Note: the PDK is modified. The flow below ran on IHP SG13G2 with a modified .lib file, in which the cells' delays, pin capacitances and power were randomly rescaled. The results are therefore not those of the original IHP SG13G2. The other PDK files (.lef, .gds, wire RC) are unchanged.

**src/rtl/scb_warp_if.sv**
```systemverilog
// IB <-> scoreboard signal bundle for one warp.
// master = instruction buffer side, slave = scoreboard side.
interface scb_warp_if;
  logic [4:0] Src1_IB_Scb;
  logic [4:0] Src2_IB_Scb;
  logic [4:0] Dst_IB_Scb;
  logic       Src1_Valid_IB_Scb;
  logic       Src2_Valid_IB_Scb;
  logic       Dst_Valid_IB_Scb;
  logic       Replayable_IB_Scb;
  logic       RP_Grt_IB_Scb;
  logic       Replay_Complete_IB_Scb;
  logic [1:0] Replay_Complete_ScbID_IB_Scb;
  logic       Clear_Valid_WB_Scb;
  logic [1:0] Clear_ScbID_WB_Scb;
  logic       Full_Scb_IB;
  logic       Empty_Scb_IB;
  logic       Dependent_Scb_IB;
  logic [1:0] ScbID_Scb_IB;

  modport master (
    output Src1_IB_Scb, Src2_IB_Scb, Dst_IB_Scb,
           Src1_Valid_IB_Scb, Src2_Valid_IB_Scb, Dst_Valid_IB_Scb,
           Replayable_IB_Scb, RP_Grt_IB_Scb,
           Replay_Complete_IB_Scb, Replay_Complete_ScbID_IB_Scb,
           Clear_Valid_WB_Scb, Clear_ScbID_WB_Scb,
    input  Full_Scb_IB, Empty_Scb_IB, Dependent_Scb_IB, ScbID_Scb_IB
  );

  modport slave (
    input  Src1_IB_Scb, Src2_IB_Scb, Dst_IB_Scb,
           Src1_Valid_IB_Scb, Src2_Valid_IB_Scb, Dst_Valid_IB_Scb,
           Replayable_IB_Scb, RP_Grt_IB_Scb,
           Replay_Complete_IB_Scb, Replay_Complete_ScbID_IB_Scb,
           Clear_Valid_WB_Scb, Clear_ScbID_WB_Scb,
    output Full_Scb_IB, Empty_Scb_IB, Dependent_Scb_IB, ScbID_Scb_IB
  );
endinterface

```
**src/rtl/scb_warp.sv**
```systemverilog
// Per-warp scoreboard: tracks in-flight register writers / replayable memory ops.
// Define SCB_WB_BYPASS_EN to let same-cycle releases drop out of Full/Empty/Dependent.
module scb_warp #(
  parameter int unsigned NUM_ENTRIES = 4
) (
  input logic       clk,
  input logic       rst,
  scb_warp_if.slave ib
);

  localparam int unsigned ID_W = 2;

  logic [NUM_ENTRIES-1:0]      r_valid;
  logic [NUM_ENTRIES-1:0]      r_dstv;
  logic [NUM_ENTRIES-1:0]      r_rep;
  logic [NUM_ENTRIES-1:0]      r_cmp;
  logic [NUM_ENTRIES-1:0][4:0] r_dst;

  logic [NUM_ENTRIES-1:0] w_wb_hit;
  logic [NUM_ENTRIES-1:0] w_rc_hit;
  logic [NUM_ENTRIES-1:0] w_release;
  logic [NUM_ENTRIES-1:0] w_set_cmp;
  logic [NUM_ENTRIES-1:0] w_vis_valid;
  logic [NUM_ENTRIES-1:0] w_raw;
  logic [ID_W-1:0]        w_free_id;
  logic                   w_found;
  logic                   w_alloc;

  // Load entries need both replay completion and writeback before they retire.
  always_comb begin
    w_wb_hit  = '0;
    w_rc_hit  = '0;
    w_release = '0;
    w_set_cmp = '0;
    for (int unsigned i = 0; i < NUM_ENTRIES; i++) begin
      w_wb_hit[i]  = r_valid[i] & ib.Clear_Valid_WB_Scb &
                     (ib.Clear_ScbID_WB_Scb == ID_W'(i));
      w_rc_hit[i]  = r_valid[i] & r_rep[i] & ib.Replay_Complete_IB_Scb &
                     (ib.Replay_Complete_ScbID_IB_Scb == ID_W'(i));
      w_release[i] = (~r_rep[i] & w_wb_hit[i]) |
                     (r_rep[i] & ~r_dstv[i] & w_rc_hit[i]) |
                     (r_rep[i] & r_dstv[i] & w_wb_hit[i] & (r_cmp[i] | w_rc_hit[i]));
      w_set_cmp[i] = w_rc_hit[i] & r_dstv[i];
    end
  end

  always_comb begin
    w_free_id = '0;
    w_found   = 1'b0;
    for (int unsigned i = 0; i < NUM_ENTRIES; i++) begin
      if (!r_valid[i] && !w_found) begin
        w_free_id = ID_W'(i);
        w_found   = 1'b1;
      end
    end
  end

`ifdef SCB_WB_BYPASS_EN
  assign w_vis_valid = r_valid & ~w_release;
`else
  assign w_vis_valid = r_valid;
`endif

  always_comb begin
    w_raw = '0;
    for (int unsigned i = 0; i < NUM_ENTRIES; i++) begin
      w_raw[i] = w_vis_valid[i] & r_dstv[i] &
                 ((ib.Src1_Valid_IB_Scb & (r_dst[i] == ib.Src1_IB_Scb)) |
                  (ib.Src2_Valid_IB_Scb & (r_dst[i] == ib.Src2_IB_Scb)) |
                  (ib.Dst_Valid_IB_Scb  & (r_dst[i] == ib.Dst_IB_Scb)));
    end
  end

  assign w_alloc = ib.RP_Grt_IB_Scb & (ib.Dst_Valid_IB_Scb | ib.Replayable_IB_Scb) & ~(&r_valid);

  assign ib.Full_Scb_IB      = &w_vis_valid;
  assign ib.Empty_Scb_IB     = ~|w_vis_valid;
  assign ib.Dependent_Scb_IB = |w_raw;
  assign ib.ScbID_Scb_IB     = w_free_id;

  always_ff @(posedge clk or negedge rst) begin
    if (!rst) begin
      r_valid <= '0;
      r_dstv  <= '0;
      r_rep   <= '0;
      r_cmp   <= '0;
      r_dst   <= '0;
    end else begin
      for (int unsigned i = 0; i < NUM_ENTRIES; i++) begin
        if (w_release[i])      r_valid[i] <= 1'b0;
        else if (w_set_cmp[i]) r_cmp[i]   <= 1'b1;
      end
      if (w_alloc) begin
        r_valid[w_free_id] <= 1'b1;
        r_dst[w_free_id]   <= ib.Dst_IB_Scb;
        r_dstv[w_free_id]  <= ib.Dst_Valid_IB_Scb;
        r_rep[w_free_id]   <= ib.Replayable_IB_Scb;
        r_cmp[w_free_id]   <= 1'b0;
      end
    end
  end

endmodule

```
**src/flat_wrapper.sv**
```systemverilog
// flat-port wrapper written by rule: the top's interface ports become plain ports
module scb_warp_flat 
#(
  parameter int unsigned NUM_ENTRIES = 4
)
  (clk, rst, ib_Src1_IB_Scb, ib_Src2_IB_Scb, ib_Dst_IB_Scb, ib_Src1_Valid_IB_Scb, ib_Src2_Valid_IB_Scb, ib_Dst_Valid_IB_Scb, ib_Replayable_IB_Scb, ib_RP_Grt_IB_Scb, ib_Replay_Complete_IB_Scb, ib_Replay_Complete_ScbID_IB_Scb, ib_Clear_Valid_WB_Scb, ib_Clear_ScbID_WB_Scb, ib_Full_Scb_IB, ib_Empty_Scb_IB, ib_Dependent_Scb_IB, ib_ScbID_Scb_IB);
  scb_warp_if ib_i ();
  input logic clk;
  input logic rst;
  input wire logic [$bits(ib_i.Src1_IB_Scb)-1:0] ib_Src1_IB_Scb;
  input wire logic [$bits(ib_i.Src2_IB_Scb)-1:0] ib_Src2_IB_Scb;
  input wire logic [$bits(ib_i.Dst_IB_Scb)-1:0] ib_Dst_IB_Scb;
  input wire logic [$bits(ib_i.Src1_Valid_IB_Scb)-1:0] ib_Src1_Valid_IB_Scb;
  input wire logic [$bits(ib_i.Src2_Valid_IB_Scb)-1:0] ib_Src2_Valid_IB_Scb;
  input wire logic [$bits(ib_i.Dst_Valid_IB_Scb)-1:0] ib_Dst_Valid_IB_Scb;
  input wire logic [$bits(ib_i.Replayable_IB_Scb)-1:0] ib_Replayable_IB_Scb;
  input wire logic [$bits(ib_i.RP_Grt_IB_Scb)-1:0] ib_RP_Grt_IB_Scb;
  input wire logic [$bits(ib_i.Replay_Complete_IB_Scb)-1:0] ib_Replay_Complete_IB_Scb;
  input wire logic [$bits(ib_i.Replay_Complete_ScbID_IB_Scb)-1:0] ib_Replay_Complete_ScbID_IB_Scb;
  input wire logic [$bits(ib_i.Clear_Valid_WB_Scb)-1:0] ib_Clear_Valid_WB_Scb;
  input wire logic [$bits(ib_i.Clear_ScbID_WB_Scb)-1:0] ib_Clear_ScbID_WB_Scb;
  output wire logic [$bits(ib_i.Full_Scb_IB)-1:0] ib_Full_Scb_IB;
  output wire logic [$bits(ib_i.Empty_Scb_IB)-1:0] ib_Empty_Scb_IB;
  output wire logic [$bits(ib_i.Dependent_Scb_IB)-1:0] ib_Dependent_Scb_IB;
  output wire logic [$bits(ib_i.ScbID_Scb_IB)-1:0] ib_ScbID_Scb_IB;
  assign ib_i.Src1_IB_Scb = ib_Src1_IB_Scb;
  assign ib_i.Src2_IB_Scb = ib_Src2_IB_Scb;
  assign ib_i.Dst_IB_Scb = ib_Dst_IB_Scb;
  assign ib_i.Src1_Valid_IB_Scb = ib_Src1_Valid_IB_Scb;
  assign ib_i.Src2_Valid_IB_Scb = ib_Src2_Valid_IB_Scb;
  assign ib_i.Dst_Valid_IB_Scb = ib_Dst_Valid_IB_Scb;
  assign ib_i.Replayable_IB_Scb = ib_Replayable_IB_Scb;
  assign ib_i.RP_Grt_IB_Scb = ib_RP_Grt_IB_Scb;
  assign ib_i.Replay_Complete_IB_Scb = ib_Replay_Complete_IB_Scb;
  assign ib_i.Replay_Complete_ScbID_IB_Scb = ib_Replay_Complete_ScbID_IB_Scb;
  assign ib_i.Clear_Valid_WB_Scb = ib_Clear_Valid_WB_Scb;
  assign ib_i.Clear_ScbID_WB_Scb = ib_Clear_ScbID_WB_Scb;
  assign ib_Full_Scb_IB = ib_i.Full_Scb_IB;
  assign ib_Empty_Scb_IB = ib_i.Empty_Scb_IB;
  assign ib_Dependent_Scb_IB = ib_i.Dependent_Scb_IB;
  assign ib_ScbID_Scb_IB = ib_i.ScbID_Scb_IB;
  scb_warp #(.NUM_ENTRIES(NUM_ENTRIES)) u_core (.clk(clk), .rst(rst), .ib(ib_i));
endmodule
```
**config.mk**
```make
export PLATFORM = ihp-sg13g2
export DESIGN_NAME = scb_warp_flat
export DESIGN_NICKNAME = d
export VERILOG_FILES = /design/src/rtl/scb_warp_if.sv /design/src/rtl/scb_warp.sv /design/src/flat_wrapper.sv
export SDC_FILE = /design/constraint.sdc
export NUM_CORES = 1
export LEC_CHECK = 0
export ABC_AREA = 0
export ABC_CLOCK_PERIOD_IN_PS = 800
export BUFFER_PORTS_ARGS = -buffer_cell sg13g2_buf_2
export CAP_MARGIN = 20
export CORE_MARGIN = 20
export CORE_UTILIZATION = 45
export CTS_CLUSTER_DIAMETER = 120
export DETAILED_ROUTE_END_ITERATION = 7
export LIB_FILES = /design/modified/sg13g2_stdcell_typ_1p20V_25C.lib
export PLACE_DENSITY = 0.68
export SLEW_MARGIN = 10
export SYNTH_ARGS = -nofsm -noshare
export SYNTH_HDL_FRONTEND = slang
export SYNTH_SLANG_ARGS = --single-unit
export TNS_END_PERCENT = 50
```
**constraint.sdc**
```tcl
create_clock -name clk -period 0.8 [get_ports clk]
set_input_delay 0.12 -clock clk [delete_from_list [all_inputs] [get_ports clk]]
set_output_delay 0.12 -clock clk [all_outputs]
set_load 0.005 [all_outputs]
```
**ihp-sg13g2_excerpts/config.mk**
```make
# From ihp-sg13g2/config.mk (excerpt)
# A value set with ?= is a default, which the design's own settings replace.
export DONT_USE_CELLS += \
sg13g2_lgcp_1 \
sg13g2_sighold \
sg13g2_slgcp_1 \
sg13g2_dfrbp_2
export IO_PLACER_V ?= Metal2
export IO_PLACER_H ?= Metal3
export CORE_MARGIN ?= 17.5
export PLACE_DENSITY ?= 0.65
export MIN_ROUTING_LAYER    ?= Metal2
export MAX_ROUTING_LAYER    ?= Metal5
```
**ihp-sg13g2_excerpts/tech.lef**
```lef
# From ihp-sg13g2/lef/sg13g2_tech.lef (excerpt)
LAYER Metal2
  TYPE ROUTING ;
  DIRECTION VERTICAL ;
  PITCH 0.48 ;
  WIDTH 0.20 ;
END Metal2
LAYER Metal3
  TYPE ROUTING ;
  DIRECTION HORIZONTAL ;
  PITCH 0.42 ;
  WIDTH 0.20 ;
END Metal3
LAYER Metal4
  TYPE ROUTING ;
  DIRECTION VERTICAL ;
  PITCH 0.48 ;
  WIDTH 0.20 ;
END Metal4
LAYER Metal5
  TYPE ROUTING ;
  DIRECTION HORIZONTAL ;
  PITCH 0.42 ;
  WIDTH 0.20 ;
END Metal5
# From ihp-sg13g2/lef/sg13g2_stdcell.lef (excerpt)
SITE CoreSite
  CLASS CORE ;
  SIZE 0.48 BY 3.78 ;
END CoreSite
```
**ihp-sg13g2_excerpts/setRC.tcl**
```tcl
# From ihp-sg13g2/setRC.tcl (excerpt)
# Resistance in kohm and capacitance in pF, per um of wire. Final timing uses extracted values instead.
set_layer_rc -layer Metal2 -resistance 2.53519E-03 -capacitance 1.69121E-04
set_layer_rc -layer Metal3 -resistance 1.54329E-03 -capacitance 1.82832E-04
set_layer_rc -layer Metal4 -resistance 6.31424E-04 -capacitance 1.66454E-04
set_layer_rc -layer Metal5 -resistance 6.84051E-04 -capacitance 8.57431E-05
set_wire_rc -signal -resistance 2.07259E-03 -capacitance 1.73072E-04
set_wire_rc -clock -resistance 2.48603E-03 -capacitance 1.44812E-04
```
**ihp-sg13g2_excerpts/modified/cells.lib**
```liberty
/* modified .lib: these are not the original PDK's values */
/* Excerpt of the modified library that the flow read. It holds, for a selection of cell families,
   the type with the most total area after synthesis (run 1). It also covers part of the worst setup
   path after layout (run 1). Delay tables are given for some arcs of that path, cut to the rows and
   columns near its slews and loads. Of an arc's conditions, only those that set its delay on the
   path are kept. Further tables are examples, with their first few index points only. Everything
   else is left out. */
/* /design/modified/sg13g2_stdcell_typ_1p20V_25C.lib (modified) */
library (sg13g2_stdcell_typ_1p20V_25C) {
  delay_model : table_lookup;
  capacitive_load_unit (1,pf);
  leakage_power_unit : "1pW";
  time_unit : "1ns";
  voltage_unit : "1V";
  nom_voltage : 1.2;
  power_lut_template (POWER_7x7ds1) {
    variable_1 : input_transition_time;
    variable_2 : total_output_net_capacitance;
  }
  lu_table_template (TIMING_DELAY_7x7ds1) {
    variable_1 : input_net_transition;
    variable_2 : total_output_net_capacitance;
  }
  power_lut_template (passive_POWER_7x1ds1) {
    variable_1 : input_transition_time;
  }
  cell (sg13g2_a21oi_1) {
    area : 9.072;
    cell_leakage_power : 65.2519;
    pin (Y) {
      direction : "output";
      function : "!((A1*A2)+B1)";
      timing () {
        related_pin : "A1";
        timing_sense : negative_unate;
        timing_type : combinational;
        cell_rise (TIMING_DELAY_7x7ds1) {
          index_1 ("0.0186, 0.0966");
          index_2 ("0.001, 0.0234");
          values ( \
            "0.0469102, 0.178703", \
            "0.0726478, 0.211162" \
          );
        }
      }
    }
    pin (A1) {
      direction : "input";
      capacitance : 0.00409893;
    }
    pin (A2) {
      direction : "input";
      capacitance : 0.00414731;
    }
    pin (B1) {
      direction : "input";
      capacitance : 0.00391447;
    }
  }
  cell (sg13g2_and2_1) {
    area : 9.072;
    cell_leakage_power : 126.601;
    pin (X) {
      direction : "output";
      function : "(A*B)";
      timing () {
        related_pin : "A";
        timing_sense : positive_unate;
        timing_type : combinational;
        cell_rise (TIMING_DELAY_7x7ds1) {
          index_1 ("0.0186, 0.0966");
          index_2 ("0.001, 0.0234, 0.039");
          values ( \
            "0.0749162, 0.152643, 0.202027", \
            "0.111291, 0.190117, 0.239415" \
          );
        }
      }
    }
    pin (A) {
      direction : "input";
      capacitance : 0.0029748;
    }
    pin (B) {
      direction : "input";
      capacitance : 0.00296726;
    }
  }
  cell (sg13g2_buf_1) {
    area : 7.2576;
    pin (X) {
      direction : "output";
      function : "A";
      timing () {
        related_pin : "A";
        timing_sense : positive_unate;
        timing_type : combinational;
        cell_fall (TIMING_DELAY_7x7ds1) {
          index_1 ("0.0186, 0.0966");
          index_2 ("0.001, 0.0234, 0.039");
          values ( \
            "0.0374158, 0.0766026, 0.10137", \
            "0.0606917, 0.100917, 0.12573" \
          );
        }
      }
    }
    pin (A) {
      direction : "input";
      capacitance : 0.00237656;
    }
  }
  cell (sg13g2_buf_2) {
    area : 9.072;
    pin (X) {
      direction : "output";
      function : "A";
      timing () {
        related_pin : "A";
        timing_sense : positive_unate;
        timing_type : combinational;
        cell_rise (TIMING_DELAY_7x7ds1) {
          index_1 ("0.0186, 0.0966");
          index_2 ("0.001, 0.0468");
          values ( \
            "0.0398085, 0.0896034", \
            "0.066391, 0.116953" \
          );
        }
      }
    }
    pin (A) {
      direction : "input";
      capacitance : 0.00275022;
    }
  }
  cell (sg13g2_buf_8) {
    area : 23.5872;
    cell_leakage_power : 713.471;
    pin (X) {
      direction : "output";
      function : "A";
    }
    pin (A) {
      direction : "input";
      capacitance : 0.00899407;
    }
  }
  cell (sg13g2_dfrbpq_1) {
    area : 48.9888;
    cell_leakage_power : 245.048;
    pin (Q) {
      direction : "output";
      function : "IQ";
    }
    pin (CLK) {
      direction : "input";
      capacitance : 0.00318513;
      internal_power () {
        rise_power (passive_POWER_7x1ds1) {
          index_1 ("0.0186, 0.0966, 0.174");
          values ( \
            "0.0142504, 0.013752, 0.0137861" \
          );
        }
      }
    }
    pin (D) {
      direction : "input";
      capacitance : 0.00163256;
    }
    pin (RESET_B) {
      direction : "input";
      capacitance : 0.00584966;
    }
    ff (IQ,IQN) {
      clear : "RESET_B'";
      clocked_on : "CLK";
      next_state : "D";
    }
  }
  cell (sg13g2_dfrbpq_2) {
    area : 50.8032;
    pin (Q) {
      direction : "output";
      function : "IQ";
      timing () {
        related_pin : "CLK";
        timing_sense : non_unate;
        timing_type : rising_edge;
        cell_fall (TIMING_DELAY_7x7ds1) {
          index_1 ("0.0186, 0.0966, 0.174");
          index_2 ("0.001, 0.0468");
          values ( \
            "0.193483, 0.265836", \
            "0.237073, 0.309342", \
            "0.266438, 0.338701" \
          );
        }
      }
    }
    pin (CLK) {
      direction : "input";
      capacitance : 0.00319592;
    }
    pin (D) {
      direction : "input";
      capacitance : 0.00163677;
    }
    pin (RESET_B) {
      direction : "input";
      capacitance : 0.00590033;
    }
    ff (IQ,IQN) {
      clear : "RESET_B'";
      clocked_on : "CLK";
      next_state : "D";
    }
  }
  cell (sg13g2_inv_1) {
    area : 5.4432;
    cell_leakage_power : 66.7834;
    pin (Y) {
      direction : "output";
      function : "!(A)";
      timing () {
        related_pin : "A";
        timing_sense : negative_unate;
        timing_type : combinational;
        cell_rise (TIMING_DELAY_7x7ds1) {
          index_1 ("0.0186, 0.0966");
          index_2 ("0.001, 0.0234");
          values ( \
            "0.0176856, 0.0730113", \
            "0.0342567, 0.109546" \
          );
        }
      }
    }
    pin (A) {
      direction : "input";
      capacitance : 0.00301082;
    }
  }
  cell (sg13g2_mux2_1) {
    area : 18.144;
    cell_leakage_power : 123.169;
    pin (X) {
      direction : "output";
      function : "(!S*A0)+(S*A1)";
      timing () {
        related_pin : "A0";
        timing_sense : positive_unate;
        timing_type : combinational;
        cell_rise (TIMING_DELAY_7x7ds1) {
          index_1 ("0.0186, 0.0966");
          index_2 ("0.001, 0.0234");
          values ( \
            "0.0536561, 0.101618", \
            "0.0777754, 0.125964" \
          );
        }
      }
      internal_power () {
        related_pin : "S";
        rise_power (POWER_7x7ds1) {
          index_1 ("0.0186, 0.0966, 0.174");
          index_2 ("0.001, 0.0234, 0.039");
          values ( \
            "0.0124352, 0.0129566, 0.0129943", \
            "0.01231, 0.012805, 0.012885", \
            "0.0122673, 0.0126653, 0.0127497" \
          );
        }
      }
    }
    pin (A0) {
      direction : "input";
      capacitance : 0.00400399;
    }
    pin (A1) {
      direction : "input";
      capacitance : 0.00415384;
    }
    pin (S) {
      direction : "input";
      capacitance : 0.00727245;
    }
  }
  cell (sg13g2_nand4_1) {
    area : 10.8864;
    cell_leakage_power : 53.1116;
    pin (Y) {
      direction : "output";
      function : "!(A*B*C*D)";
      timing () {
        related_pin : "C";
        timing_sense : negative_unate;
        timing_type : combinational;
        cell_rise (TIMING_DELAY_7x7ds1) {
          index_1 ("0.0966, 0.174");
          index_2 ("0.001, 0.0234");
          values ( \
            "0.0724528, 0.158583", \
            "0.0927474, 0.198653" \
          );
        }
      }
    }
    pin (A) {
      direction : "input";
      capacitance : 0.00321555;
    }
    pin (B) {
      direction : "input";
      capacitance : 0.00337158;
    }
    pin (C) {
      direction : "input";
      capacitance : 0.00339256;
    }
    pin (D) {
      direction : "input";
      capacitance : 0.00335926;
    }
  }
  cell (sg13g2_nor4_1) {
    area : 10.8864;
    cell_leakage_power : 74.8213;
    pin (Y) {
      direction : "output";
      function : "!(A+B+C+D)";
    }
    pin (A) {
      direction : "input";
      capacitance : 0.00316595;
    }
    pin (B) {
      direction : "input";
      capacitance : 0.00318318;
    }
    pin (C) {
      direction : "input";
      capacitance : 0.00315067;
    }
    pin (D) {
      direction : "input";
      capacitance : 0.00300255;
    }
  }
  cell (sg13g2_nor4_2) {
    area : 21.7728;
    pin (Y) {
      direction : "output";
      function : "!(A+B+C+D)";
      timing () {
        related_pin : "C";
        timing_sense : negative_unate;
        timing_type : combinational;
        cell_rise (TIMING_DELAY_7x7ds1) {
          index_1 ("0.0186, 0.0966");
          index_2 ("0.001, 0.0468");
          values ( \
            "0.0576384, 0.230899", \
            "0.072554, 0.247356" \
          );
        }
      }
    }
    pin (A) {
      direction : "input";
      capacitance : 0.00610441;
    }
    pin (B) {
      direction : "input";
      capacitance : 0.00606019;
    }
    pin (C) {
      direction : "input";
      capacitance : 0.00601238;
    }
    pin (D) {
      direction : "input";
      capacitance : 0.00586601;
    }
  }
  cell (sg13g2_o21ai_1) {
    area : 9.072;
    cell_leakage_power : 122.841;
    pin (Y) {
      direction : "output";
      function : "!((A1+A2)*B1)";
      timing () {
        related_pin : "A1";
        timing_sense : negative_unate;
        timing_type : combinational;
        cell_rise (TIMING_DELAY_7x7ds1) {
          index_1 ("0.0186, 0.0966");
          index_2 ("0.001, 0.0234");
          values ( \
            "0.0675099, 0.225863", \
            "0.0963018, 0.258592" \
          );
        }
      }
    }
    pin (A1) {
      direction : "input";
      capacitance : 0.00451788;
    }
    pin (A2) {
      direction : "input";
      capacitance : 0.0044764;
    }
    pin (B1) {
      direction : "input";
      capacitance : 0.0043009;
    }
  }
  cell (sg13g2_or3_1) {
    area : 12.7008;
    cell_leakage_power : 73.1538;
    pin (X) {
      direction : "output";
      function : "(A+B+C)";
      timing () {
        related_pin : "C";
        timing_sense : positive_unate;
        timing_type : combinational;
        cell_rise (TIMING_DELAY_7x7ds1) {
          index_1 ("0.0186, 0.0966");
          index_2 ("0.001, 0.0234");
          values ( \
            "0.0394796, 0.0857654", \
            "0.064853, 0.111768" \
          );
        }
      }
    }
    pin (A) {
      direction : "input";
      capacitance : 0.00368381;
    }
    pin (B) {
      direction : "input";
      capacitance : 0.00358923;
    }
    pin (C) {
      direction : "input";
      capacitance : 0.00341237;
    }
  }
  cell (sg13g2_xor2_1) {
    area : 14.5152;
    cell_leakage_power : 160.791;
    pin (X) {
      direction : "output";
      function : "(A^B)";
      timing () {
        related_pin : "B";
        timing_sense : positive_unate;
        timing_type : combinational;
        when : "!A";
        cell_fall (TIMING_DELAY_7x7ds1) {
          index_1 ("0.0186, 0.0966");
          index_2 ("0.001, 0.0234");
          values ( \
            "0.0623427, 0.109245", \
            "0.0863771, 0.134391" \
          );
        }
      }
      internal_power () {
        related_pin : "B";
        rise_power (POWER_7x7ds1) {
          index_1 ("0.0186, 0.0966");
          index_2 ("0.001, 0.0234");
          values ( \
            "0.0103902, 0.00977795", \
            "0.00937122, 0.00929005" \
          );
        }
      }
    }
    pin (A) {
      direction : "input";
      capacitance : 0.00666451;
    }
    pin (B) {
      direction : "input";
      capacitance : 0.00595731;
    }
  }
}
```
(results with the modified .lib)
* The excerpt's cells in the synthesized netlist (run 1) *
cells by type
  cell                           count  total area (um2)
  dfrbpq_1                       36     1763.6
  xor2_1                         48     696.7
  mux2_1                         23     417.3
  nand4_1                        20     217.7
  buf_8                          7      165.1
  nor4_1                         11     119.8
  o21ai_1                        10     90.7
  a21oi_1                        6      54.4
  inv_1                          10     54.4
  and2_1                         5      45.4
  nor4_2                         2      43.5
  or3_1                          1      12.7
  types not in the excerpt (15)  57     605.9
  all cells                      236    4287.4

* Cell delays on the worst setup path of the routed design (run 1) *
Extracted parasitics: loads include the wires, and delays are computed at the effective capacitance, not at the whole load.

launch
  path type = register to output
  launch clock arrival = 0.1527 ns

arcs
  cell      pins      transitions   wire delay to the input (ns)  input transition (ns)  load capacitance (pF)  cell delay (ns)
  dfrbpq_2  CLK to Q  rise to fall  0.0000                        0.0302                 0.0217                 0.2326
  buf_1     A to X    fall to fall  0.0001                        0.0532                 0.0086                 0.0611
  xor2_1    B to X    fall to fall  0.0001                        0.0257                 0.0082                 0.0795
  nor4_2    C to Y    fall to rise  0.0001                        0.0525                 0.0082                 0.0914
  nand4_1   A to Y    rise to fall  0.0001                        0.0818                 0.0068                 0.1414
  nand4_1   C to Y    fall to rise  0.0001                        0.1295                 0.0077                 0.1095
  or3_1     C to X    rise to rise  0.0001                        0.0795                 0.0061                 0.0700
  buf_2     A to X    rise to rise  0.0001                        0.0257                 0.0102                 0.0522

end of the path
  arrival = 0.9911 ns
  data required time = 0.6800 ns
  path slack = -0.3111 ns

(results with the modified .lib)
==> impl_metrics.env, run 1 <==
export IMPL_violations="negative setup slack"
export IMPL_dieHeight_um=138
export IMPL_fin_tns_setup_ns=-1.14
export IMPL_crit_slowest_cell="dfrbpq_2"
export IMPL_path_common_cell="nand4_1"
export IMPL_finalHoldViolations=0
export IMPL_gr_total_overflow=0
export IMPL_pin_count=33
export IMPL_grt_pass1_wl_um=14300
export IMPL_status="complete, but fails checks"
export IMPL_cts_buffers=9
export IMPL_fp_dieW_um=138
export IMPL_clk_latency_ns=0.15
export IMPL_r2r_start="u_core.r_valid[3]"
export IMPL_n_antenna_cell=0
export IMPL_top_usage_layer="Metal2"
export IMPL_slew_violations=0
export IMPL_fin_nets=393
export IMPL_path_cells="buf_1 -> xor2_1 -> nor4_2 -> nand4_1 -> nand4_1 -> or3_1 -> buf_2"
export IMPL_vias=2111
export IMPL_port_buffers=32
export IMPL_worstMarginPinSlew_ns=0.188
export IMPL_antenna_found_initial=0
export IMPL_avgSynthCellArea_um2=18.2
export IMPL_p_switching_uw=2570
export IMPL_min_period_over_period=1.39
export IMPL_holdBufCountCts=0
export IMPL_p_leak_uw=0.164
export IMPL_drt_iter0_markers=142
export IMPL_critPathLaunchType="flop"
export IMPL_remaining_drc_errors=0
export IMPL_powerDensity_nw_per_um2=1960
export IMPL_synth_cells=236
export IMPL_dieArea_um2=18900
export IMPL_setup_viol=20
export IMPL_worst_ep_required_time_ns=0.68
export IMPL_drive_gt1_frac=0.278
export IMPL_n_fill_cell=491
export IMPL_clkSinkCount=36
export IMPL_p_int_uw=8290
export IMPL_core_um2=9210
export IMPL_clk_path_buf_depth=2
export IMPL_cts_max_level=3
export IMPL_placed_area_um2=5090
export IMPL_p_clk_frac=0.113
export IMPL_power_frac_seq=0.489
export IMPL_grt_pass1_vias=2227
export IMPL_synth_seq_cells=36
export IMPL_final_util=0.602
export IMPL_wl_per_cell_um=24.8
export IMPL_synthToLayoutAreaGrowth_pct=29.3
export IMPL_startpoint="u_core.r_dst[17]"
export IMPL_finalClockSkew_ns=0.00389
export IMPL_cp_arrival_ns=0.99
export IMPL_slowest_delay_ns=0.23
export IMPL_gr_usage_metal2=0.183
export IMPL_fmaxAchievable_mhz=900
export IMPL_path_class="flop to primary output"
export IMPL_cts_tree="built"
export IMPL_syn_nets=264
export IMPL_syn_area_um2=4290
export IMPL_cp_max_fo=4
export IMPL_design_area_um2=5540
export IMPL_seq_area_frac_synth=0.411
export IMPL_p_sw_frac=0.237
export IMPL_metal4_usage=0
export IMPL_detail_route_antenna_nets=0
export IMPL_num_rows=25
export IMPL_dp_final_hpwl_um=7180
export IMPL_drt_pre_antenna_iters=4
export IMPL_grt_usage=0.0676
export IMPL_drv_cap=0
export IMPL_viasPerCell=5.71
export IMPL_routabilityCongestion=0.484
export IMPL_drv_fanout=0
export IMPL_end_kind="primary output"
export IMPL_comb_power_share=0.398
export IMPL_max_vdd_ir_drop_mv=17.2
export IMPL_ys_warn_count=1
export IMPL_totalWireLength_um=9160
export IMPL_grt_use_metal3=0.0979
export IMPL_clock_tree_root_cell="buf_4"
export IMPL_start_util=0.466
export IMPL_hp_class="primary input to async pin"
export IMPL_taps=0
export IMPL_period_needed_ns=1.11
export IMPL_layout_setup_ws_ns=-0.311
export IMPL_clk_pin_slew_worst_paths_ns=0.03
export IMPL_grt_max_degree=9
export IMPL_rsz0062_at_grt="yes"
export IMPL_relSlewSlack=0.925
export IMPL_synthDistinctLibCells=27
[repair_timing]
| item | in CTS | in global routing |
|---|---|---|
| setup endpoints to repair | 29 | 32 |
| gates resized for setup | 29 | 8 |
| pin swaps | 18 | 13 |
| setup buffers | 8 | 5 |
[stage by stage]
step / instances / setup slack, ns / total power [µW] / hold WS [ns]
6_report: 370 / -0.311 / 10900 / 0.183
5_1_grt: 370 / -0.340 / 11300 / 0.180
4_1_cts: 366 / -0.281 / 10700 / 0.180
3_5_place_dp: 343 / -0.204 / 9040 / 0.290
3_3_place_gp: 343 / -0.160 / 8950 / 0.289
2_1_floorplan: 236 / -0.00508 / 7690 / 0.227
[layout make-up]
class,instances,area [µm²],share of cell area
clock inverters,4,21.8,0.00393
clock buffers,12,152,0.0275
repair buffers,130,1200,0.216
multi-input cells,178,2330,0.420
inverters,10,54.4,0.00982
flip-flops and latches,36,1790,0.324
[power groups by stage]
| stage | registers [µW] | clock network, µW | logic, µW |
|---|---|---|---|
| final | 5310 | 1230 | 4330 |
| after global routing | 5380 | 1310 | 4590 |
| after CTS | 5310 | 1240 | 4140 |
| after detailed placement | 5290 | 0 | 3750 |
| after global placement | 5250 | 0 | 3700 |
| after floorplan | 5280 | 0 | 2400 |
[state kept, by name, indices dropped and copies added, names as in the netlist]
signal,cells
u_core.r_valid,4
u_core.r_cmp,4
u_core.r_rep,4
u_core.r_dstv,4
u_core.r_dst,20
[logic make-up (layout without fill, tap and decap cells)]
| logic type | Yosys count | count (layout) | share of synthesized area |
|---|---|---|---|
| compound gates | 20 | 20 | 0.0453 |
| mux | 23 | 23 | 0.0973 |
| buf+inv | 22 | 156 | 0.0681 |
| xor+xnor | 60 | 60 | 0.203 |
| flops | 36 | 36 | 0.411 |
| simple gates | 75 | 75 | 0.175 |
[synthesized netlist by cell type, drive strengths merged]
library cell | n | share of area
dfrbpq | 36 | 0.41
nand2b | 6 | 0.014
nand3 | 3 | 0.0063
xnor2 | 12 | 0.041
o21ai | 10 | 0.021
nor2b | 2 | 0.0051
or3 | 1 | 0.0030
and4 | 1 | 0.0034
nand4 | 20 | 0.051
nand2 | 12 | 0.020
nor2 | 6 | 0.010
mux2 | 23 | 0.097
a21oi | 6 | 0.013
or2 | 1 | 0.0025
a221oi | 1 | 0.0034
xor2 | 48 | 0.16
buf | 12 | 0.055
a21o | 1 | 0.0030
nor3 | 5 | 0.011
inv | 10 | 0.013
and2 | 5 | 0.011
nor4 | 13 | 0.038
a22oi | 2 | 0.0051
[worst paths after layout]
check | endpoint | slack, ns | cells past startpoint
worst max-delay path | ib_Dependent_Scb_IB | -0.31 | 7
worst min-delay path | u_core.r_dst[8] | 0.18 | 1
worst max register to register | u_core.r_valid[3] | -0.08 | 7
worst min register to register | u_core.r_cmp[3] | 0.30 | 2
max in group asynchronous | u_core.r_rep[2] | 0.37 | 2
min in group clk | u_core.r_cmp[3] | 0.19 | 5
[routing by layer]
layer	up-vias	wire, µm	share of wire
Metal1	1111	-	-
Metal2	972	5390	0.59
Metal3	28	3680	0.40
Metal4	0	95	0.010
Metal5	-	0	0
[layout by cell type, fill, tap and decap left out, drive strengths merged]
cell / netlist / layout
xnor2: 12 / 12
nor2: 6 / 6
xor2: 48 / 48
dfrbpq: 36 / 36
and2: 5 / 5
nor4: 13 / 13
and4: 1 / 1
nand3: 3 / 3
a21oi: 6 / 6
mux2: 23 / 23
a221oi: 1 / 1
nor3: 5 / 5
nand4: 20 / 20
nand2b: 6 / 6
nor2b: 2 / 2
inv: 10 / 14
a22oi: 2 / 2
a21o: 1 / 1
or2: 1 / 1
or3: 1 / 1
buf: 12 / 142
o21ai: 10 / 10
nand2: 12 / 12
[worst max-delay path: cells and delay by family, from the launching register on]
family                    cells  cell delay (ns)
xor gates and xnor gates      1             0.08
buffers and inverters         2             0.11
DFF                           1             0.23
and+or+nand+nor               4             0.41
Note: power is estimated with default switching activity, not from simulation.
==> run 2, diff against run 1 <==
--- a/config.mk
+++ b/config.mk
@@ -5,7 +5,7 @@
 export SDC_FILE = /design/constraint.sdc
 export NUM_CORES = 1
 export LEC_CHECK = 0
-export ABC_AREA = 0
+export ABC_AREA = 1
 export ABC_CLOCK_PERIOD_IN_PS = 800
 export BUFFER_PORTS_ARGS = -buffer_cell sg13g2_buf_2
 export CAP_MARGIN = 20
@@ -14,7 +14,7 @@
 export CTS_CLUSTER_DIAMETER = 120
 export DETAILED_ROUTE_END_ITERATION = 7
 export LIB_FILES = /design/modified/sg13g2_stdcell_typ_1p20V_25C.lib
-export PLACE_DENSITY = 0.68
+export PLACE_DENSITY = 0.67
 export SLEW_MARGIN = 10
 export SYNTH_ARGS = -nofsm -noshare
 export SYNTH_HDL_FRONTEND = slang
(results with the modified .lib)
==> run 2 against run 1 <==
The run still ends with negative setup slack unresolved. Design area is 17% higher. First-iteration DRC count is 23% higher. Count of clock-buffer cells in the layout stayed put. Non-clock buffer count is 19 higher. Wire length is 31% higher. Register-to-register slack better by 0.04 ns. Global-route usage is 1.2 points higher. Critical path depth is 3 higher. Flip-flop and latch count stayed put. Power is 3.2% higher. Via count is 43% higher. Area after synthesis is 13% higher. Critical path type unchanged. Critical endpoint unchanged.
==> impl_metrics.env, run 2 <==
export IMPL_clk_pin_slew_worst_paths_ns=0.04
export IMPL_synth_compound_area_share=0.0869
export IMPL_syn_area_um2=4840
export IMPL_end_kind="primary output"
export IMPL_metal3_length_um=4960
export IMPL_dieHeight_um=144
export IMPL_regMostFlops="u_core.r_dst"
export IMPL_design_area_um2=6490
export IMPL_clk_latency_ns=0.16
export IMPL_remaining_drc_errors=0
export IMPL_clkSinkCount=36
export IMPL_slew_violations=0
export IMPL_cts_tree="built"
export IMPL_p_sw_frac=0.278
export IMPL_routabilityCongestion=0.522
export IMPL_cts_buffers=9
export IMPL_n_antenna_cell=0
export IMPL_final_cell_mix="nor2_1, buf_1, inv_1"
export IMPL_cp_arrival_ns=0.88
export IMPL_whs_ns=0.123
export IMPL_status="complete, but fails checks"
export IMPL_rsz0062_at_grt="yes"
export IMPL_yosysMostFrequentCell="nor2_1"
export IMPL_syn_nets=433
export IMPL_violations="negative setup slack"
export IMPL_synthSimpleGateAreaFrac=0.347
export IMPL_dp_final_hpwl_um=9280
export IMPL_regArea_um2=1810
export IMPL_start_util=0.477
export IMPL_grt_usage=0.0800
export IMPL_core_um2=10100
export IMPL_avgSynthCellArea_um2=12.0
export IMPL_synth_xor_area_frac=0.0870
export IMPL_drv_cap=0
export IMPL_fin_nets=589
export IMPL_p_int_uw=8090
export IMPL_synth_area_leaders="dfrbpq_1, nor2_1, inv_1"
export IMPL_pin_count=33
export IMPL_vias=3017
export IMPL_place_ws_ns=-0.0915
export IMPL_drv_fanout=0
export IMPL_largest_register_ffs=20
export IMPL_setup_viol=7
export IMPL_cts_max_level=3
export IMPL_num_rows=26
export IMPL_n_fill_cell=595
export IMPL_critPathLaunchType="flop"
export IMPL_clock_tree_root_cell="buf_4"
export IMPL_powerDensity_nw_per_um2=1730
export IMPL_antenna_found_initial=0
export IMPL_grt_pass1_wl_um=18000
export IMPL_seq_area_frac_synth=0.364
export IMPL_highest_layer="Metal4"
export IMPL_grt_max_degree=9
export IMPL_totalWireLength_um=12000
export IMPL_multiInputGateArea_um2=2720
export IMPL_yosysTopAreaCellShare=0.364
export IMPL_drt_pre_antenna_iters=4
export IMPL_worstMarginPinSlew_ns=0.181
export IMPL_max_vdd_ir_drop_mv=15.7
export IMPL_comb_power_share=0.417
export IMPL_relSlewSlack=0.928
export IMPL_drt_metal2_wl_um=6380
export IMPL_synth_cells=405
export IMPL_gr_total_overflow=0
export IMPL_final_cells=566
export IMPL_cp_max_fo=4
export IMPL_period_needed_ns=0.999
export IMPL_path_class="flop to primary output"
export IMPL_synth_comb_area_leader="simple AND/OR/NAND/NOR gates"
export IMPL_fp_dieW_um=144
export IMPL_drt_iter0_markers=174
export IMPL_finalHoldViolations=0
export IMPL_yosysTopAreaCell="dfrbpq_1"
export IMPL_muxShareOfSynthArea=0
export IMPL_fmaxAchievable_mhz=1000
export IMPL_dieArea_um2=20700
export IMPL_taps=0
export IMPL_grt_pass1_vias=2846
export IMPL_finalClockSkew_ns=0.00657
export IMPL_min_period_over_period=1.25
export IMPL_hp_class="primary input to flop"
export IMPL_layout_commonest_cell="nor2_1"
export IMPL_p_clk_frac=0.112
export IMPL_ys_warn_count=1
export IMPL_p_total_uw=11200
export IMPL_detail_route_antenna_nets=0
export IMPL_p_switching_uw=3120
export IMPL_synth_seq_cells=36
export IMPL_layout_setup_ws_ns=-0.199
export IMPL_drive_gt1_frac=0.260
export IMPL_synthToLayoutAreaGrowth_pct=34.0
export IMPL_placed_area_um2=5860
export IMPL_viasPerCell=5.33
export IMPL_clk_path_buf_depth=2
export IMPL_ys_flop_type="dfrbpq_1"
export IMPL_wl_metal4_um=642
export IMPL_power_frac_seq=0.471
export IMPL_port_buffers=32
export IMPL_worst_ep_required_time_ns=0.68
export IMPL_p_leak_uw=0.162
export IMPL_wl_per_cell_um=21.2
export IMPL_ys_top_cells_by_count="nor2_1, inv_1, a21oi_1, dfrbpq_1, nor3_1"
export IMPL_place_inst=533
export IMPL_synthDistinctLibCells=23
[run 2: cell types whose count changed in the layout (fill, tap and decap cells not counted), moves of 20 or more]
cell / before / now
inv_1: 14 / 76
a21oi_1: 4 / 33
xor2_1: 48 / 23
mux2_1: 23 / 0
nand4_1: 20 / 0
nor3_1: 1 / 25
nor2_1: 6 / 116
[run 2: path summary, 6_finish.rpt]
path / slack, ns / end / from / depth (start not counted)
max: -0.20 / ib_Dependent_Scb_IB / u_core.r_dst[10] / 10
min: 0.12 / u_core.r_rep[2] / ib_Replayable_IB_Scb / 3
max reg2reg: -0.04 / u_core.r_dst[19] / u_core.r_valid[0] / 9
min reg2reg: 0.32 / u_core.r_cmp[1] / u_core.r_cmp[1] / 2
max in group asynchronous: 0.37 / u_core.r_dst[19] / rst / 2
min in group asynchronous: 0.19 / u_core.r_dstv[0] / rst / 1
[run 2: kinds of logic after synthesis]
logic type                after synthesis
and+or+nand+nor                       209
DFF                                    36
AOI/OAI and AO/OA                      45
buffers and inverters                  86
xor gates and xnor gates               29
[run 2: routing by layer]
layer	GRT usage	vias to the layer above
Metal5	0	-
Metal4	0.00160	0
Metal3	0.119	92
Metal2	0.210	1342
Metal1	-	1583
[run 2: critical path, cell delays in order (launching register included)]
cell and delay (ns):
dfrbpq_2 0.23, buf_2 0.06, xor2_1 0.09, nor2_1 0.03, inv_1 0.03, nor3_1 0.03
nor3_2 0.05, nor2b_1 0.03, nor2_2 0.04, nand2_2 0.06, buf_2 0.06
[run 2: final cells by class]
| class | instances | area share |
|---|---|---|
| sequential | 36 | 0.278 |
| clock inverter | 4 | 0.00336 |
| inverter | 82 | 0.0744 |
| timing repair buffer | 149 | 0.201 |
| clock buffer | 12 | 0.0235 |
| multi-input combinational | 283 | 0.419 |
[run 2: power groups by stage]
stage	Combinational (µW)	Clock (µW)	Sequential (µW)
final	4670	1260	5280
after global routing	5050	1360	5350
after CTS	4260	1280	5250
after detailed placement	4060	0	5160
after global placement	3960	0	5130
after floorplan	2540	0	5100
[run 2: per-stage QoR]
| stage | TNS [ns] | util |
|---|---|---|
| 2_1_floorplan | 0 | - |
| 3_3_place_gp | -0.0779 | 0.578 |
| 3_5_place_dp | -0.153 | 0.578 |
| 4_1_cts | -0.222 | 0.613 |
| 5_1_grt | -0.966 | 0.640 |
| 6_report | -0.375 | 0.640 |
[run 2: timing repair]
| action | 4_1_cts | 5_1_grt |
|---|---|---|
| setup buffers | 7 | 11 |
| resized for setup | 35 | 39 |
| pin swaps | 4 | 5 |
| endpoints found under the setup margin | 13 | 25 |
| hold buffers | 0 | 0 |
==> run 3, diff against run 2 <==
--- a/config.mk
+++ b/config.mk
@@ -11,6 +11,7 @@
 export CAP_MARGIN = 20
 export CORE_MARGIN = 20
 export CORE_UTILIZATION = 45
+export CTS_BUF_LIST = sg13g2_buf_4
 export CTS_CLUSTER_DIAMETER = 120
 export DETAILED_ROUTE_END_ITERATION = 7
 export LIB_FILES = /design/modified/sg13g2_stdcell_typ_1p20V_25C.lib
(results with the modified .lib)
==> run 3 against run 2 <==
The run still ends with negative setup slack unresolved. Flip-flop and latch count unchanged. Power fell by 0.46%. Utilization is 0.054 points lower. Wire length barely moved. Count of clock-buffer cells in the layout fell by 3. Design area about the same. Via count barely moved. Critical endpoint unchanged.
==> impl_metrics.env, run 3 (synthesis results as in run 2) <==
export IMPL_start_util=0.477
export IMPL_viasPerCell=5.33
export IMPL_layout_commonest_cell="nor2_1"
export IMPL_grt_usage=0.0800
export IMPL_routabilityCongestion=0.522
export IMPL_hp_class="primary input to flop"
export IMPL_detail_route_antenna_nets=0
export IMPL_pin_count=33
export IMPL_fin_nets=589
export IMPL_critPathTopFamily="simple AND/OR/NAND/NOR gates"
export IMPL_cts_tree="built"
export IMPL_port_buffers=32
export IMPL_rsz0062_at_grt="yes"
export IMPL_final_util=0.639
export IMPL_p_leak_uw=0.162
export IMPL_path_buf_inv=3
export IMPL_violations="negative setup slack"
export IMPL_taps=0
export IMPL_n_antenna_cell=0
export IMPL_regMostFlops="u_core.r_dst"
export IMPL_path_cells="buf_2 -> xor2_1 -> nor2_1 -> inv_1 -> nor3_1 -> nor3_2 -> nor2b_1 -> nor2_2 -> nand2_2 -> buf_2"
export IMPL_drt_pre_antenna_iters=4
export IMPL_dieHeight_um=144
export IMPL_design_area_um2=6480
export IMPL_relSlewSlack=0.928
export IMPL_dieArea_um2=20700
export IMPL_slew_violations=0
export IMPL_worstMarginPinSlew_ns=0.181
export IMPL_cp_max_fo=4
export IMPL_core_um2=10100
export IMPL_slowest_delay_ns=0.23
export IMPL_clk_pin_slew_worst_paths_ns=0.04
export IMPL_dp_final_hpwl_um=9280
export IMPL_remaining_drc_errors=0
export IMPL_whs_ns=0.128
export IMPL_fp_dieW_um=144
export IMPL_startpoint="u_core.r_dst[10]"
export IMPL_cp_arrival_ns=0.88
export IMPL_finalHoldViolations=0
export IMPL_wl_per_cell_um=21.2
export IMPL_r2r_start="u_core.r_valid[0]"
export IMPL_drv_cap=0
export IMPL_vias=3015
export IMPL_gr_total_overflow=0
export IMPL_critPathLaunchType="flop"
export IMPL_num_rows=26
export IMPL_max_vdd_ir_drop_mv=15.7
export IMPL_cts_buffers=9
export IMPL_place_inst=533
export IMPL_place_ws_ns=-0.0915
export IMPL_powerDensity_nw_per_um2=1720
export IMPL_placed_area_um2=5860
export IMPL_path_common_cell="buf_2"
export IMPL_cts_max_level=3
export IMPL_period_needed_ns=1.00
export IMPL_totalWireLength_um=12000
export IMPL_clk_latency_ns=0.16
export IMPL_drv_fanout=0
export IMPL_layout_setup_ws_ns=-0.200
export IMPL_path_class="flop to primary output"
export IMPL_clk_path_buf_depth=2
export IMPL_grt_pass1_wl_um=18000
export IMPL_min_period_over_period=1.25
export IMPL_grt_pass1_vias=2846
export IMPL_status="complete, but fails checks"
export IMPL_final_cells=566
export IMPL_holdBufCountCts=0
export IMPL_drt_iter0_markers=174
export IMPL_finalClockSkew_ns=0.00723
export IMPL_grt_max_degree=9
export IMPL_crit_slowest_cell="dfrbpq_2"
export IMPL_worst_ep_required_time_ns=0.68
export IMPL_setup_viol=7
export IMPL_drive_gt1_frac=0.260
export IMPL_synthToLayoutAreaGrowth_pct=33.9
export IMPL_clkSinkCount=36
export IMPL_hold_path_startpoint="ib_Replayable_IB_Scb"
export IMPL_clock_tree_root_cell="buf_4"
export IMPL_end_kind="primary output"
export IMPL_largest_register_ffs=20
export IMPL_antenna_found_initial=0
export IMPL_fmaxAchievable_mhz=1000
export IMPL_final_cell_mix="nor2_1, buf_1, inv_1"
==> run 3: timing repair <==
item,CTS,global route
endpoints found under the setup margin,13,25
setup buffers,7,11
resized for setup,35,39
pin swaps,4,5
endpoints found under the hold margin,0,0
==> run 3: through the flow <==
step	total power [µW]	TNS [ns]
final	11200	-0.374
after CTS	10700	-0.223
after global placement	9090	-0.0779
after floorplan	7640	0
after global routing	11700	-0.964
after detailed placement	9220	-0.153
==> run 3: per-layer routing <==
layer / wire [µm] / vias up / GRT usage / part of all wire
Metal2: 6450 / 1342 / 0.210 / 0.54
Metal5: 0 / - / 0 / 0
Metal1: - / 1583 / - / -
Metal3: 4960 / 90 / 0.119 / 0.41
Metal4: 577 / 0 / 0.00160 / 0.048
==> run 3: path summary, 6_finish.rpt <==
check                                      end  slack [ns]  cells after the start
setup / recovery           ib_Dependent_Scb_IB       -0.20                     10
min in group asynchronous     u_core.r_dstv[0]        0.19                      1
max in group asynchronous     u_core.r_dst[19]        0.37                      2
hold / removal                 u_core.r_rep[2]        0.13                      3
hold reg to reg                u_core.r_cmp[1]        0.32                      2
setup reg to reg              u_core.r_dst[19]       -0.04                      9
==> run 3: worst min-delay path, stage by stage <==
cell and delay (ns):
buf_2 0.06, nor2_2 0.04, a21oi_1 0.03
==> run 3: area by class of cell <==
type	instances	area [µm²]
inverters	82	483
flip-flops and latches	36	1810
clock buffers	9	131
fillers	598	3660
multi-input cells	283	2720
clock inverters	7	38.1
repair buffers	149	1300
==> run 3: power by group <==
| part | internal [µW] | switching (µW) | total (µW) |
|---|---|---|---|
| clock network | 696 | 510 | 1210 |
| registers | 4710 | 561 | 5270 |
| logic | 2620 | 2050 | 4680 |
